## src/rtl/uart_rx_core_if.sv

```systemverilog
// -----------------------------------------------------------------------------
// uart_rx_core_if
//   Byte stream from the UART receiver to its consumer.
//
//   Handshake: a byte moves when rx_valid && rx_ready are both 1 at a clk edge.
//   The source holds rx_data stable while rx_valid=1 and the byte has not been
//   taken. The only exception is an overrun, where the source replaces the
//   byte. rx_ready may be driven independently of rx_valid.
//
//   Signals
//     rx_data   source -> sink   received byte
//     rx_valid  source -> sink   rx_data holds an unconsumed byte
//     rx_ready  sink   -> source consumer accepts the byte
//   Modports
//     master : the receiver (drives rx_data / rx_valid)
//     slave  : the consumer (drives rx_ready)
// -----------------------------------------------------------------------------
interface uart_rx_core_if #(
  parameter int DATA_BITS = 8
);
  logic [DATA_BITS-1:0] rx_data;
  logic                 rx_valid;
  logic                 rx_ready;

  modport master (output rx_data, output rx_valid, input rx_ready);
  modport slave  (input rx_data, input rx_valid, output rx_ready);
endinterface

```

## src/rtl/uart_rx_core.sv

```systemverilog
// -----------------------------------------------------------------------------
// uart_rx_core
//   UART serial receiver for 8N1 / 8E1 / 8O1 frames with OVERSAMPLE-times
//   oversampling. Received bytes are delivered on rx_if, which carries a
//   valid/ready handshake. Frame errors are reported as single-cycle pulses,
//   and these pulses line up with the publish of the byte.
//
//   Ports
//     clk_i                 system clock
//     rst_n_i               synchronous active-low reset
//     rx_i                  asynchronous serial line, idle high
//     baud_div_i            clk cycles per oversample tick, 0 disables receiver
//     parity_en_i           parity bit follows the data bits
//     parity_odd_i          1 = odd parity, 0 = even
//     rx_if                 byte output (master modport)
//     stop_bit_check_error  1-cycle pulse, stop bit sampled 0
//     parity_check_error    1-cycle pulse, parity mismatch
//     overrun_o             1-cycle pulse, unconsumed byte overwritten
//     busy_o                frame reception in progress
//     state_o               debug view of the FSM state
//                           0 IDLE, 1 START, 2 DATA, 3 PARITY, 4 STOP
// -----------------------------------------------------------------------------
module uart_rx_core #(
  parameter int DATA_BITS   = 8,
  parameter int OVERSAMPLE  = 16,
  parameter int SYNC_STAGES = 2
) (
  input  logic                  clk_i,
  input  logic                  rst_n_i,
  input  logic                  rx_i,
  input  logic [16:0]           baud_div_i,
  input  logic                  parity_en_i,
  input  logic                  parity_odd_i,
  uart_rx_core_if.master        rx_if,
  output logic                  stop_bit_check_error,
  output logic                  parity_check_error,
  output logic                  overrun_o,
  output logic                  busy_o,
  output logic [2:0]            state_o
);

  typedef enum logic [2:0] {
    IDLE   = 3'd0,
    START  = 3'd1,
    DATA   = 3'd2,
    PARITY = 3'd3,
    STOP   = 3'd4
  } state_t;

  localparam int OS_W  = $clog2(OVERSAMPLE + 1);
  localparam int BIT_W = $clog2(DATA_BITS + 1);
  localparam logic [OS_W-1:0]  OS_HALF   = OS_W'(OVERSAMPLE / 2);
  localparam logic [OS_W-1:0]  OS_FULL   = OS_W'(OVERSAMPLE);
  localparam logic [BIT_W-1:0] BITS_LAST = BIT_W'(DATA_BITS - 1);

  logic [SYNC_STAGES-1:0] sync_q;
  logic                   rx_s;
  logic                   rx_prev;
  state_t                 state;
  logic [16:0]            tick_cnt;
  logic                   tick;
  logic [OS_W-1:0]        os_cnt;
  logic [OS_W-1:0]        os_next;
  logic [BIT_W-1:0]       bit_cnt;
  logic [DATA_BITS-1:0]   shift_q;
  logic                   par_en_q;
  logic                   par_odd_q;
  logic                   par_err_q;

  assign rx_s    = sync_q[SYNC_STAGES-1];
  assign os_next = os_cnt + 1'b1;
  assign busy_o  = (state != IDLE);
  assign state_o = state;

  // The >= compare means a divisor that shrinks mid-frame still wraps the
  // counter, so the FSM never waits forever on an unreachable count.
  assign tick = (state != IDLE) && (baud_div_i != 17'd0) &&
                (tick_cnt >= baud_div_i - 17'd1);

  always_ff @(posedge clk_i) begin
    if (!rst_n_i) begin
      sync_q <= '1;
    end else begin
      sync_q <= {sync_q[SYNC_STAGES-2:0], rx_i};
    end
  end

  // Held at zero in IDLE so the first tick lands baud_div cycles after the
  // start edge, which keeps sampling phase-aligned to the frame.
  always_ff @(posedge clk_i) begin
    if (!rst_n_i || state == IDLE || tick) begin
      tick_cnt <= '0;
    end else begin
      tick_cnt <= tick_cnt + 17'd1;
    end
  end

  always_ff @(posedge clk_i) begin
    if (!rst_n_i) begin
      state                <= IDLE;
      rx_prev              <= 1'b1;
      os_cnt               <= '0;
      bit_cnt              <= '0;
      shift_q              <= '0;
      par_en_q             <= 1'b0;
      par_odd_q            <= 1'b0;
      par_err_q            <= 1'b0;
      rx_if.rx_data        <= '0;
      rx_if.rx_valid       <= 1'b0;
      stop_bit_check_error <= 1'b0;
      parity_check_error   <= 1'b0;
      overrun_o            <= 1'b0;
    end else begin
      rx_prev              <= rx_s;
      stop_bit_check_error <= 1'b0;
      parity_check_error   <= 1'b0;
      overrun_o            <= 1'b0;

      if (rx_if.rx_valid && rx_if.rx_ready) begin
        rx_if.rx_valid <= 1'b0;
      end

      if (baud_div_i == 17'd0) begin
        state  <= IDLE;
        os_cnt <= '0;
      end else begin
        case (state)
          IDLE: begin
            // Edge, not level: a line stuck low after a break stays idle.
            if (rx_prev && !rx_s) begin
              state  <= START;
              os_cnt <= '0;
            end
          end
          START: begin
            if (tick) begin
              if (os_next == OS_HALF) begin
                os_cnt <= '0;
                if (rx_s) begin
                  state <= IDLE;
                end else begin
                  state     <= DATA;
                  bit_cnt   <= '0;
                  par_en_q  <= parity_en_i;
                  par_odd_q <= parity_odd_i;
                  par_err_q <= 1'b0;
                end
              end else begin
                os_cnt <= os_next;
              end
            end
          end
          DATA: begin
            if (tick) begin
              if (os_next == OS_FULL) begin
                os_cnt  <= '0;
                shift_q <= {rx_s, shift_q[DATA_BITS-1:1]};
                bit_cnt <= bit_cnt + 1'b1;
                if (bit_cnt == BITS_LAST) begin
                  state <= par_en_q ? PARITY : STOP;
                end
              end else begin
                os_cnt <= os_next;
              end
            end
          end
          PARITY: begin
            if (tick) begin
              if (os_next == OS_FULL) begin
                os_cnt    <= '0;
                par_err_q <= ((^shift_q) ^ rx_s) != par_odd_q;
                state     <= STOP;
              end else begin
                os_cnt <= os_next;
              end
            end
          end
          STOP: begin
            if (tick) begin
              if (os_next == OS_FULL) begin
                os_cnt               <= '0;
                state                <= IDLE;
                // Publish overrides the transfer-clear above, so a byte
                // taken this cycle is replaced rather than flagged.
                rx_if.rx_data        <= shift_q;
                rx_if.rx_valid       <= 1'b1;
                overrun_o            <= rx_if.rx_valid && !rx_if.rx_ready;
                stop_bit_check_error <= !rx_s;
                parity_check_error   <= par_err_q;
              end else begin
                os_cnt <= os_next;
              end
            end
          end
          default: state <= IDLE;
        endcase
      end
    end
  end

endmodule

```

## src/flat_wrapper.sv

```systemverilog
// flat-port wrapper written by rule: the top's interface ports become plain ports
module uart_rx_core_flat 
#(
  parameter int DATA_BITS   = 8,
  parameter int OVERSAMPLE  = 16,
  parameter int SYNC_STAGES = 2
)
  (clk_i, rst_n_i, rx_i, baud_div_i, parity_en_i, parity_odd_i, stop_bit_check_error, parity_check_error, overrun_o, busy_o, state_o, rx_if_rx_data, rx_if_rx_valid, rx_if_rx_ready);
  uart_rx_core_if #(.DATA_BITS(DATA_BITS)) rx_if_i ();
  input  logic clk_i;
  input  logic rst_n_i;
  input  logic rx_i;
  input  logic [16:0] baud_div_i;
  input  logic parity_en_i;
  input  logic parity_odd_i;
  output logic stop_bit_check_error;
  output logic parity_check_error;
  output logic overrun_o;
  output logic busy_o;
  output logic [2:0] state_o;
  output wire logic [$bits(rx_if_i.rx_data)-1:0] rx_if_rx_data;
  output wire logic [$bits(rx_if_i.rx_valid)-1:0] rx_if_rx_valid;
  input wire logic [$bits(rx_if_i.rx_ready)-1:0] rx_if_rx_ready;
  assign rx_if_rx_data = rx_if_i.rx_data;
  assign rx_if_rx_valid = rx_if_i.rx_valid;
  assign rx_if_i.rx_ready = rx_if_rx_ready;
  uart_rx_core #(.DATA_BITS(DATA_BITS), .OVERSAMPLE(OVERSAMPLE), .SYNC_STAGES(SYNC_STAGES)) u_core (.clk_i(clk_i), .rst_n_i(rst_n_i), .rx_i(rx_i), .baud_div_i(baud_div_i), .parity_en_i(parity_en_i), .parity_odd_i(parity_odd_i), .rx_if(rx_if_i), .stop_bit_check_error(stop_bit_check_error), .parity_check_error(parity_check_error), .overrun_o(overrun_o), .busy_o(busy_o), .state_o(state_o));
endmodule
```

## config.mk

```make
export PLATFORM = asap7
export DESIGN_NAME = uart_rx_core_flat
export DESIGN_NICKNAME = d
export VERILOG_FILES = /design/src/rtl/uart_rx_core_if.sv /design/src/rtl/uart_rx_core.sv /design/src/flat_wrapper.sv
export SDC_FILE = /design/constraint.sdc
export NUM_CORES = 1
export LEC_CHECK = 0
export ABC_AREA = 1
export ABC_CLOCK_PERIOD_IN_PS = 2100
export BUFFER_PORTS_ARGS = -buffer_cell BUFx2_ASAP7_75t_R
export CAP_MARGIN = 20
export CORE_MARGIN = 3
export CORE_UTILIZATION = 66
export CORNER = WC
export DETAILED_ROUTE_END_ITERATION = 6
export GPL_ROUTABILITY_DRIVEN = 0
export PLACE_DENSITY = 0.89
export SYNTH_ARGS = -nofsm -noshare
export SYNTH_HDL_FRONTEND = slang
export SYNTH_SLANG_ARGS = --single-unit
```

## constraint.sdc

```tcl
# times in ps, capacitances in fF
create_clock -name clk_i -period 2100 [get_ports clk_i]
set_clock_uncertainty 5 [all_clocks]
set_input_delay 420 -clock clk_i [delete_from_list [all_inputs] [get_ports clk_i]]
set_output_delay 420 -clock clk_i [all_outputs]
set_load 2 [all_outputs]
```

==> results of run 1 <==
==> worst reg2reg max path: stages (launching register included) <==
cell and delay [ps]:
DFFHQNx1 114, NOR2x1 37, AND2x2 40, NAND2x1 30
NOR2x1 30, NAND2x1 35, NOR2x1 30, NAND2x1 35
NOR2x1 30, NAND2x1 38, NOR2x1 30, NAND2x1 43
NOR2x1 33, NAND2x1 39, NOR2x1 31, NAND2x1 30
XOR2x2 37, AND2x2 28
==> layer usage <==
layer  GRT usage [%]  part of all wire (%)  up-vias
M2             10.61                    35     2211
M5             2.115                   6.2        0
M1                 -                     -     1772
M6                 0                     0        0
M7                 0                     0        -
M3             11.18                    51      169
M4             1.404                   7.2       43
==> layout by cell type (no fill, tap or decap), drive strengths merged, types with 22 or more instances in the layout <==
cell    instances
INV           103
XOR2           23
NAND3          27
AND3           27
DFFHQN         55
AND2           22
AO21           24
OAI21          36
BUF            45
AOI21          54
NOR2           62
NAND2          79
==> final timing paths <==
| check | from | slack [ps] | to |
|---|---|---|---|
| setup / recovery | baud_div_i[0] | 1114 | u_core.shift_q[6] |
| hold / removal | u_core.sync_q[0] | 52 | u_core.sync_q[1] |
| setup reg to reg | u_core.tick_cnt[0] | 1387 | u_core.tick_cnt[16] |
| hold reg to reg | u_core.sync_q[0] | 52 | u_core.sync_q[1] |
==> registers in the layout, summed over array words and instances, names as in the netlist, 2 cells and up <==
signal and cells:
u_core.shift_q 8, u_core.os_cnt 5, u_core.sync_q 2, u_core.tick_cnt 17
u_core.bit_cnt 4, u_core.rx_if.rx_data 8, u_core.state_o 3
==> logic make-up after synthesis <==
| logic type | Yosys count | synth area share, % |
|---|---|---|
| compound gates | 127 | 22.14 |
| xor+xnor | 27 | 6.902 |
| flops | 55 | 25.39 |
| buf+inv | 115 | 9.234 |
| simple gates | 222 | 36.33 |
==> power by group through the flow <==
stage          sequential [mW]  clock (mW)  combinational (mW)
2_1_floorplan           0.0267           0              0.0132
3_3_place_gp            0.0269           0              0.0148
3_5_place_dp            0.0270           0              0.0149
4_1_cts                 0.0260      0.0120              0.0150
5_1_grt                 0.0261      0.0127              0.0157
6_report                0.0260      0.0118              0.0150
==> layout make-up <==
| cell class | count | area, um2 |
|---|---|---|
| fill | 480 | 24.20 |
| clock buffer | 6 | 0.4811 |
| multi-input combinational | 376 | 41.29 |
| tap | 70 | 2.041 |
| timing repair buffer | 39 | 2.843 |
| inverter | 102 | 4.505 |
| sequential | 55 | 16.04 |
| clock inverter | 2 | 0.4520 |
==> metrics by stage <==
| stage | util, % | worst slack, ps | total power, mW | hold WS (ps) | area (um2) |
|---|---|---|---|---|---|
| floorplan | - | 1089 | 0.03996 | 62.36 | 63.16 |
| global placement | 72.63 | 1029 | 0.04172 | 64.31 | 66.72 |
| detailed placement | 72.63 | 1016 | 0.04192 | 64.23 | 66.72 |
| CTS | 73.65 | 1117 | 0.05297 | 51.09 | 67.65 |
| global route | 73.65 | 1091 | 0.05449 | 54.46 | 67.65 |
| finish | 73.65 | 1114 | 0.05280 | 52.17 | 67.65 |
==> results.yml, run 1 <==
status:
  status: "finished clean"
cells_and_area:
  drive_gt1_share_pct: 21.90
  diodes: 0
  fin_nets: 602
  fin_cells: 650
  area_delta_synth_final_pct: 7.109
placed_design:
  hpwl_um: 896.4
  place_inst: 642
  io_buffers: 38
drt:
  dr_wl_m4_um: 76
  vias_per_cell: 6.454
  post_drt_wl_per_cell_um: 1.626
  routed_wirelength_um: 1057
  drt_iter0_markers: 65
  drc: 0
  num_vias: 4195
  wl_m3_um: 539
  drt_pass1_iterations: 5
  wl_m2_um: 375
  final_antenna_net_count: 0
clock_tree:
  max-clock-path-buffers: 2
  htreeDepth: 2
  clock-root-buffer: "BUFx2"
  cts_tree: "done"
  cts_hold_buffers: 0
  cts_resized: 0
  cts_buffers: 5
  post-cts-setup-buffers: 0
  clock_sinks: 55
  path_clk_slew_ps: 88
  clock_latency_ps: 95
die:
  start_util_pct: 68.76
  die_y_um: 15.78
  core-area_um2: 91.85
  fp.dieW_um: 15.78
  die_area_um2: 249.1
  num_rows: 35
  io_pins: 39
sta:
  grt_setup_unrepaired: "false"
  tightest_slew_ps: 182.0
  tns_ps: 0
  setup_viol: 0
  drv_slew: 0
  maxSlewHeadroom_pct: 43.12
  max_freq_ghz: 1.015
  final.min_clock_period_ps: 985.6
  hold_violations: 0
  fin_crit_sh_pct: 46.94
worst_setup_path:
  crit_path_cell_trace: "BUFx2 -> NOR2x2 -> NAND2x2 -> NOR2x2 -> NAND2x1 -> XNOR2x2 -> XOR2x1 -> NAND2x1 -> NOR2x1 -> NAND3x1 -> AOI21x1 -> NAND2x2 -> INVx3 -> NAND2x2 -> OA21x2"
  cp.arrival_ps: 1050
  critPathTopFamily: "simple AND/OR/NAND/NOR gates"
  critPathLaunchType: "input port"
  r2r_cells: 17
  crit_cells: 15
  critical_path.max_stage_delay_ps: 66
  required_ps: 2165
  crit_top_cell: "NAND2x2"
  cp-end-kind: "flop"
  crit_slowest_cell: "XNOR2x2"
  path_class: "in -> reg"
  path_buf_inv: 2
  path_max_fanout: 16
synthesis:
  synth.avg_cell_area_um2: 0.1157
  ys_top_cells_by_area: "DFFHQNx1 (25%), NAND2x1 (10%), AOI21x1 (10%)"
  synth_top_area_share_pct: 25.39
  syn_area_um2: 63.16
  ys_top_cells_by_count: "INVx1 (100), NAND2x1 (72), NOR2x1 (57)"
  ys_seq_elements: 55
  async_reset_ff_share_pct: 0
  synth_top_area_cell: "DFFHQNx1"
  yosys_warnings: 1
  syn_nets: 569
  synth_ff_type: "DFFHQNx1"
  yosys.cell_count.top_type: "INVx1"
  ys_seq_area_share_pct: 25.39
  synthDistinctLibCells: 31
  synthCells: 546
power:
  p_comb_share_pct: 28.4
  ir_drop_v: 0.0003345
  p_sw_share_pct: 34.02
  power_density_nw_per_um2: 780.5
  p_int_uw: 34.05
  leakagePower_nw: 788.7
  seqPwrFrac_pct: 49.2
  power_switching_uw: 17.96
  clockPowerShare_pct: 22.4
min_path:
  holdPathStages: 1
  hp-class: "reg -> reg"
global_routing:
  grt_pass1_wl_um: 1776
  grt_use_total_pct: 5.243
  grt_max_degree: 23
  overflow: 0
  grt_pass1_vias: 4090
run:
  drv_cap: 0
(Power assumes the default switching activity.)
==> inputs of run 2 (changes only) <==
ABC_CLOCK_PERIOD_IN_PS = 870   (was 2100)
CORE_UTILIZATION = 55   (was 66)
PLACE_DENSITY = 0.8   (was 0.89)
clock period = 870 ps   (was 2100 ps; I/O delays follow)
==> results.yml, run 2 (synthesis gave the netlist of run 1 again) <==
power:
  p_total_uw: 129.4
  p_int_uw: 84.23
  p_sw_share_pct: 34.31
  power_switching_uw: 44.42
  ir_drop_v: 0.001076
  clockPowerShare_pct: 24.6
  leakagePower_nw: 793.3
  p_comb_share_pct: 27.3
  power_density_nw_per_um2: 1903
  seqPwrFrac_pct: 48.1
drt:
  wl_m3_um: 527
  vias_per_cell: 6.300
  drc: 0
  post_drt_wl_per_cell_um: 1.621
  dr_wl_m4_um: 74
  num_vias: 4139
  drt_iter0_markers: 41
  wl_m2_um: 391
  top_layer: "M5"
  final_antenna_net_count: 0
  routed_wirelength_um: 1065
  drt_pass1_iterations: 4
clock_tree:
  clock_latency_ps: 91
  clock-root-buffer: "BUFx4"
  cts_tree: "done"
  clock_sinks: 55
  htreeDepth: 2
  cts_hold_buffers: 0
  post-cts-setup-buffers: 0
  path_clk_slew_ps: 51
  cts_resized: 0
  cts_buffers: 5
  max-clock-path-buffers: 2
die:
  fp.dieW_um: 16.72
  die_y_um: 16.72
  io_pins: 39
  start_util_pct: 57.58
  num_rows: 38
  die_area_um2: 279.4
  core-area_um2: 109.7
cells_and_area:
  final_cell_mix: "INVx1 (100), NAND2x1 (72), NOR2x1 (57), DFFHQNx1 (55), AOI21x1 (54)"
  fillers: 597
  largest_reg_flops: 17
  diodes: 0
  drive_gt1_share_pct: 22.03
  final_util_pct: 62.00
  fin_cells: 657
  area_delta_synth_final_pct: 7.686
  regMostFlops: "u_core.tick_cnt"
  layout_commonest_cell: "INVx1"
  final_area_um2: 68.02
  fin_nets: 603
  largestRegisters: "u_core.tick_cnt x17, u_core.rx_if.rx_data x8, u_core.shift_q x8"
sta:
  tns_ps: 0
  max_freq_ghz: 1.365
  setup_viol: 0
  tightest_slew_ps: 150.0
  grt_setup_unrepaired: "false"
  final.min_clock_period_ps: 732.4
  hold_violations: 0
  fin_crit_sh_pct: 84.19
  drv_slew: 0
  maxSlewHeadroom_pct: 53.13
worst_setup_path:
  cp.arrival_ps: 798
  path_max_fanout: 16
  critPathLaunchType: "input port"
  r2r-start: "u_core.tick_cnt[0]"
  required_ps: 936
  cp-end-kind: "flop"
  setup.worst_path.start: "baud_div_i[3]"
  path_class: "in -> reg"
status:
  status: "finished clean"
placed_design:
  dpl_cell_area_um2: 66.97
  place_inst: 649
  io_buffers: 38
  hpwl_um: 906.8
min_path:
  min-delay-start: "u_core.sync_q[0]"
  hp-class: "reg -> reg"
global_routing:
  grt_pass1_wl_um: 1804
  grt_pass1_vias: 4064
  overflow: 0
  grt_use_total_pct: 4.761
  grt_max_degree: 20
run:
  drv_cap: 0
==> run 2: per-stage QoR <==
stage | worst slack [ps] | hold slack (ps)
floorplan | 105.5 | 62.36
global placement | 53.57 | 63.36
detailed placement | 37.74 | 64.61
CTS | 140.1 | 64.50
global route | 110.6 | 65.28
finish | 137.6 | 63.99
==> run 2: layout make-up <==
class                      count  area (um2)  area share [%]
clock inverter                 3      0.5395          0.7931
multi-input combinational    376       41.29           60.71
sequential                    55       16.04           23.58
inverter                     102       4.505           6.624
timing repair buffer          40       2.916           4.287
tap                           76       2.216           3.258
clock buffer                   5      0.5103          0.7503
==> run 2: path summary, 6_finish.rpt <==
kind / slack (ps) / cells past startpoint / end
setup / recovery: 138 / 15 / u_core.shift_q[4]
hold / removal: 64 / 1 / u_core.sync_q[1]
hold reg to reg: 64 / 1 / u_core.sync_q[1]
setup reg to reg: 166 / 17 / u_core.tick_cnt[16]
==> run 2: critical path, cell delays in order <==
cell	delay, ps
BUFx2	28
NOR2x1	35
NAND2x2	63
NOR2x2	52
NAND2x1	28
XNOR2x2	66
XOR2x1	42
NAND2x1	25
NOR2x1	25
NAND3x1	34
AOI21x1	44
NAND2x2	48
INVx3	19
NAND2x2	55
OA21x2	54
==> run 2: power by group through the flow <==
stage,sequential [mW],combinational (mW),clock (mW)
after global placement,0.0648,0.0349,0
after CTS,0.0623,0.0354,0.0324
after global routing,0.0624,0.0373,0.0344
after floorplan,0.0643,0.0311,0
final,0.0623,0.0353,0.0318
after detailed placement,0.0649,0.0354,0
==> run 2: routing by layer <==
metal,up-vias,global-route usage [%]
M1,1772,-
M4,43,1.662
M3,167,9.444
M6,0,0
M5,0,2.263
M7,-,0
M2,2157,9.767
==> inputs of run 3 (changes only) <==
ABC_AREA = 0   (was 1)
ABC_CLOCK_PERIOD_IN_PS = 592   (was 870)
CORE_UTILIZATION = 54   (was 55)
PLACE_DENSITY = 0.79   (was 0.8)
clock period = 592 ps   (was 870 ps; I/O delays follow)
==> results.yml, run 3 <==
clock_tree:
  clock_sinks: 55
  cts_tree: "done"
  cts_hold_buffers: 0
  max-clock-path-buffers: 2
  clock_latency_ps: 94
  path_clk_slew_ps: 90
  cts_buffers: 5
  clock-root-buffer: "BUFx2"
  htreeDepth: 2
power:
  ir_drop_v: 0.002407
  leakagePower_nw: 839.2
  power_density_nw_per_um2: 3656
drt:
  wl_m3_um: 510
  final_antenna_net_count: 0
  routed_wirelength_um: 1035
  num_vias: 3985
  drt_iter0_markers: 39
  vias_per_cell: 6.743
  post_drt_wl_per_cell_um: 1.751
  dr_wl_m4_um: 99
  wl_m2_um: 404
  drc: 0
  drt_pass1_iterations: 3
worst_setup_path:
  path_max_fanout: 6
  required_ps: 677
  cp.arrival_ps: 768
  path_buf_inv: 3
  crit_path_cell_trace: "BUFx12f -> OR5x2 -> BUFx3 -> OR3x1 -> OA21x2 -> OA21x2 -> OR5x1 -> OR5x1 -> AO21x2 -> AO21x2 -> BUFx6f -> OR3x1 -> OA211x2"
  crit_slowest_cell: "OR5x2"
  critPathLaunchType: "input port"
  critical_path.max_stage_delay_ps: 97
  critPathTopFamily: "simple AND/OR/NAND/NOR gates"
  path_class: "in -> reg"
  cp-end-kind: "flop"
sta:
  setup_ws_ps: -90.86
  setup_viol: 52
  maxSlewHeadroom_pct: 48.16
  hold_violations: 0
  grt_setup_unrepaired: "true"
  final.min_clock_period_ps: 682.9
  max_freq_ghz: 1.464
  drv_slew: 0
  tightest_slew_ps: 165.9
  fin_crit_sh_pct: 115.3
cells_and_area:
  diodes: 0
  area_delta_synth_final_pct: 15.86
  layout_commonest_cell: "BUFx2"
  fin_cells: 591
  regMostFlops: "u_core.tick_cnt"
  final_util_pct: 65.02
  largestRegisters: "u_core.tick_cnt x17, u_core.rx_if.rx_data x8, u_core.shift_q x8"
  drive_gt1_share_pct: 46.82
  final_cell_mix: "BUFx2 (98), DFFHQNx1 (55), INVx1 (44), OR3x1 (38), NAND2x1 (30)"
  fin_nets: 541
  largest_reg_flops: 17
synthesis:
  synth_ff_type: "DFFHQNx1"
  synth_top_area_cell: "DFFHQNx1"
  ys_seq_elements: 55
  synth_top_area_share_pct: 29.27
  synthCells: 438
  async_reset_ff_share_pct: 0
  yosys.cell_count.top_type: "DFFHQNx1"
  ys_top_cells_by_count: "DFFHQNx1 (55), INVx1 (44), OR3x1 (38)"
  syn_area_um2: 54.79
  ys_seq_area_share_pct: 29.27
  yosys_warnings: 1
  synth.avg_cell_area_um2: 0.1251
  ys_top_cells_by_area: "DFFHQNx1 (29%), XNOR2x2 (6.7%), OR3x1 (6.1%)"
  syn_nets: 461
  synthDistinctLibCells: 38
die:
  core-area_um2: 97.63
  start_util_pct: 56.12
  die_area_um2: 258.3
  fp.dieW_um: 16.07
  die_y_um: 16.07
  num_rows: 36
  io_pins: 39
placed_design:
  io_buffers: 38
  post-place-ws_ps: -199.2
  hpwl_um: 815.6
  place_inst: 578
global_routing:
  grt_max_degree: 35
  grt_pass1_wl_um: 1688
  grt_use_total_pct: 4.715
  overflow: 0
  grt_pass1_vias: 3716
min_path:
  hp-class: "in -> reg"
run:
  drv_cap: 0
status:
  violations: "setup timing"
  status: "complete, but fails checks"
==> run 3: cell types whose count changed after synthesis, moves of 21 or more <==
cell     before  now
OA211x2       3   24
NAND2x1      72   30
AOI21x1      54    5
INVx1       100   44
NAND3x1      26    0
NOR2x1       57   11
OAI21x1      36   15
OR3x1         0   38
==> run 3: kinds of logic after synthesis <==
group | after synthesis | share of synthesized area, %
AND/OR/NAND/NOR | 167 | 28.37
AO/OA/AOI/OAI | 98 | 21.74
buffers and inverters | 83 | 10.62
flip-flops | 55 | 29.27
XOR/XNOR | 30 | 8.808
adder cells (fa/ha/maj) | 5 | 1.197
==> run 3: per-stage QoR <==
step / total power [mW] / setup TNS, ps / area [um2] / hold slack (ps)
2_1_floorplan: 0.1671 / -8188 / 54.94 / 62.36
3_3_place_gp: 0.1793 / -9091 / 61.12 / 64.60
3_5_place_dp: 0.1803 / -9437 / 61.12 / 63.62
4_1_cts: 0.2321 / -3909 / 63.48 / 39.05
5_1_grt: 0.2394 / -4463 / 63.48 / 33.85
6_report: 0.2321 / -4023 / 63.48 / 38.44
==> run 3: what timing repair did <==
action,CTS,global route
pin swaps,16,1
gates resized for setup,19,0
endpoints found under the setup margin,52,52
gates cloned,4,0
setup buffers,1,0
==> run 3: power by group <==
part	switching (mW)	internal (mW)	total (mW)
Sequential	0.00216	0.0914	0.0937
Clock	0.0308	0.0229	0.0537
Combinational	0.0453	0.0387	0.0847
==> run 3: area by class of cell <==
class                           count  area (um2)
Fill cell                         481       34.15
Multi-Input combinational cell    302       33.33
Sequential cell                    55       16.04
Timing Repair Buffer              110       8.821
Tap cell                           72       2.100
Inverter                           44       1.925
Clock buffer                        6      0.8019
Clock inverter                      2      0.4666
==> run 3: worst paths after layout <==
kind / start / endpoint / slack [ps] / cells past startpoint
worst max-delay path: baud_div_i[2] / u_core.shift_q[6] / -91 / 13
worst min-delay path: rx_i / u_core.sync_q[0] / 38 / 2
worst max register to register: u_core.tick_cnt[13] / u_core.shift_q[2] / -29 / 10
worst min register to register: u_core.sync_q[0] / u_core.sync_q[1] / 63 / 1
==> run 3: metal layers <==
metal	global-route usage, %	part of all wire [%]	vias to the layer above
M4	1.838	9.6	19
M6	0	0	0
M7	0	0	-
M3	9.779	49	174
M2	10.28	39	2133
M5	0.7888	2.0	0
M1	-	-	1659
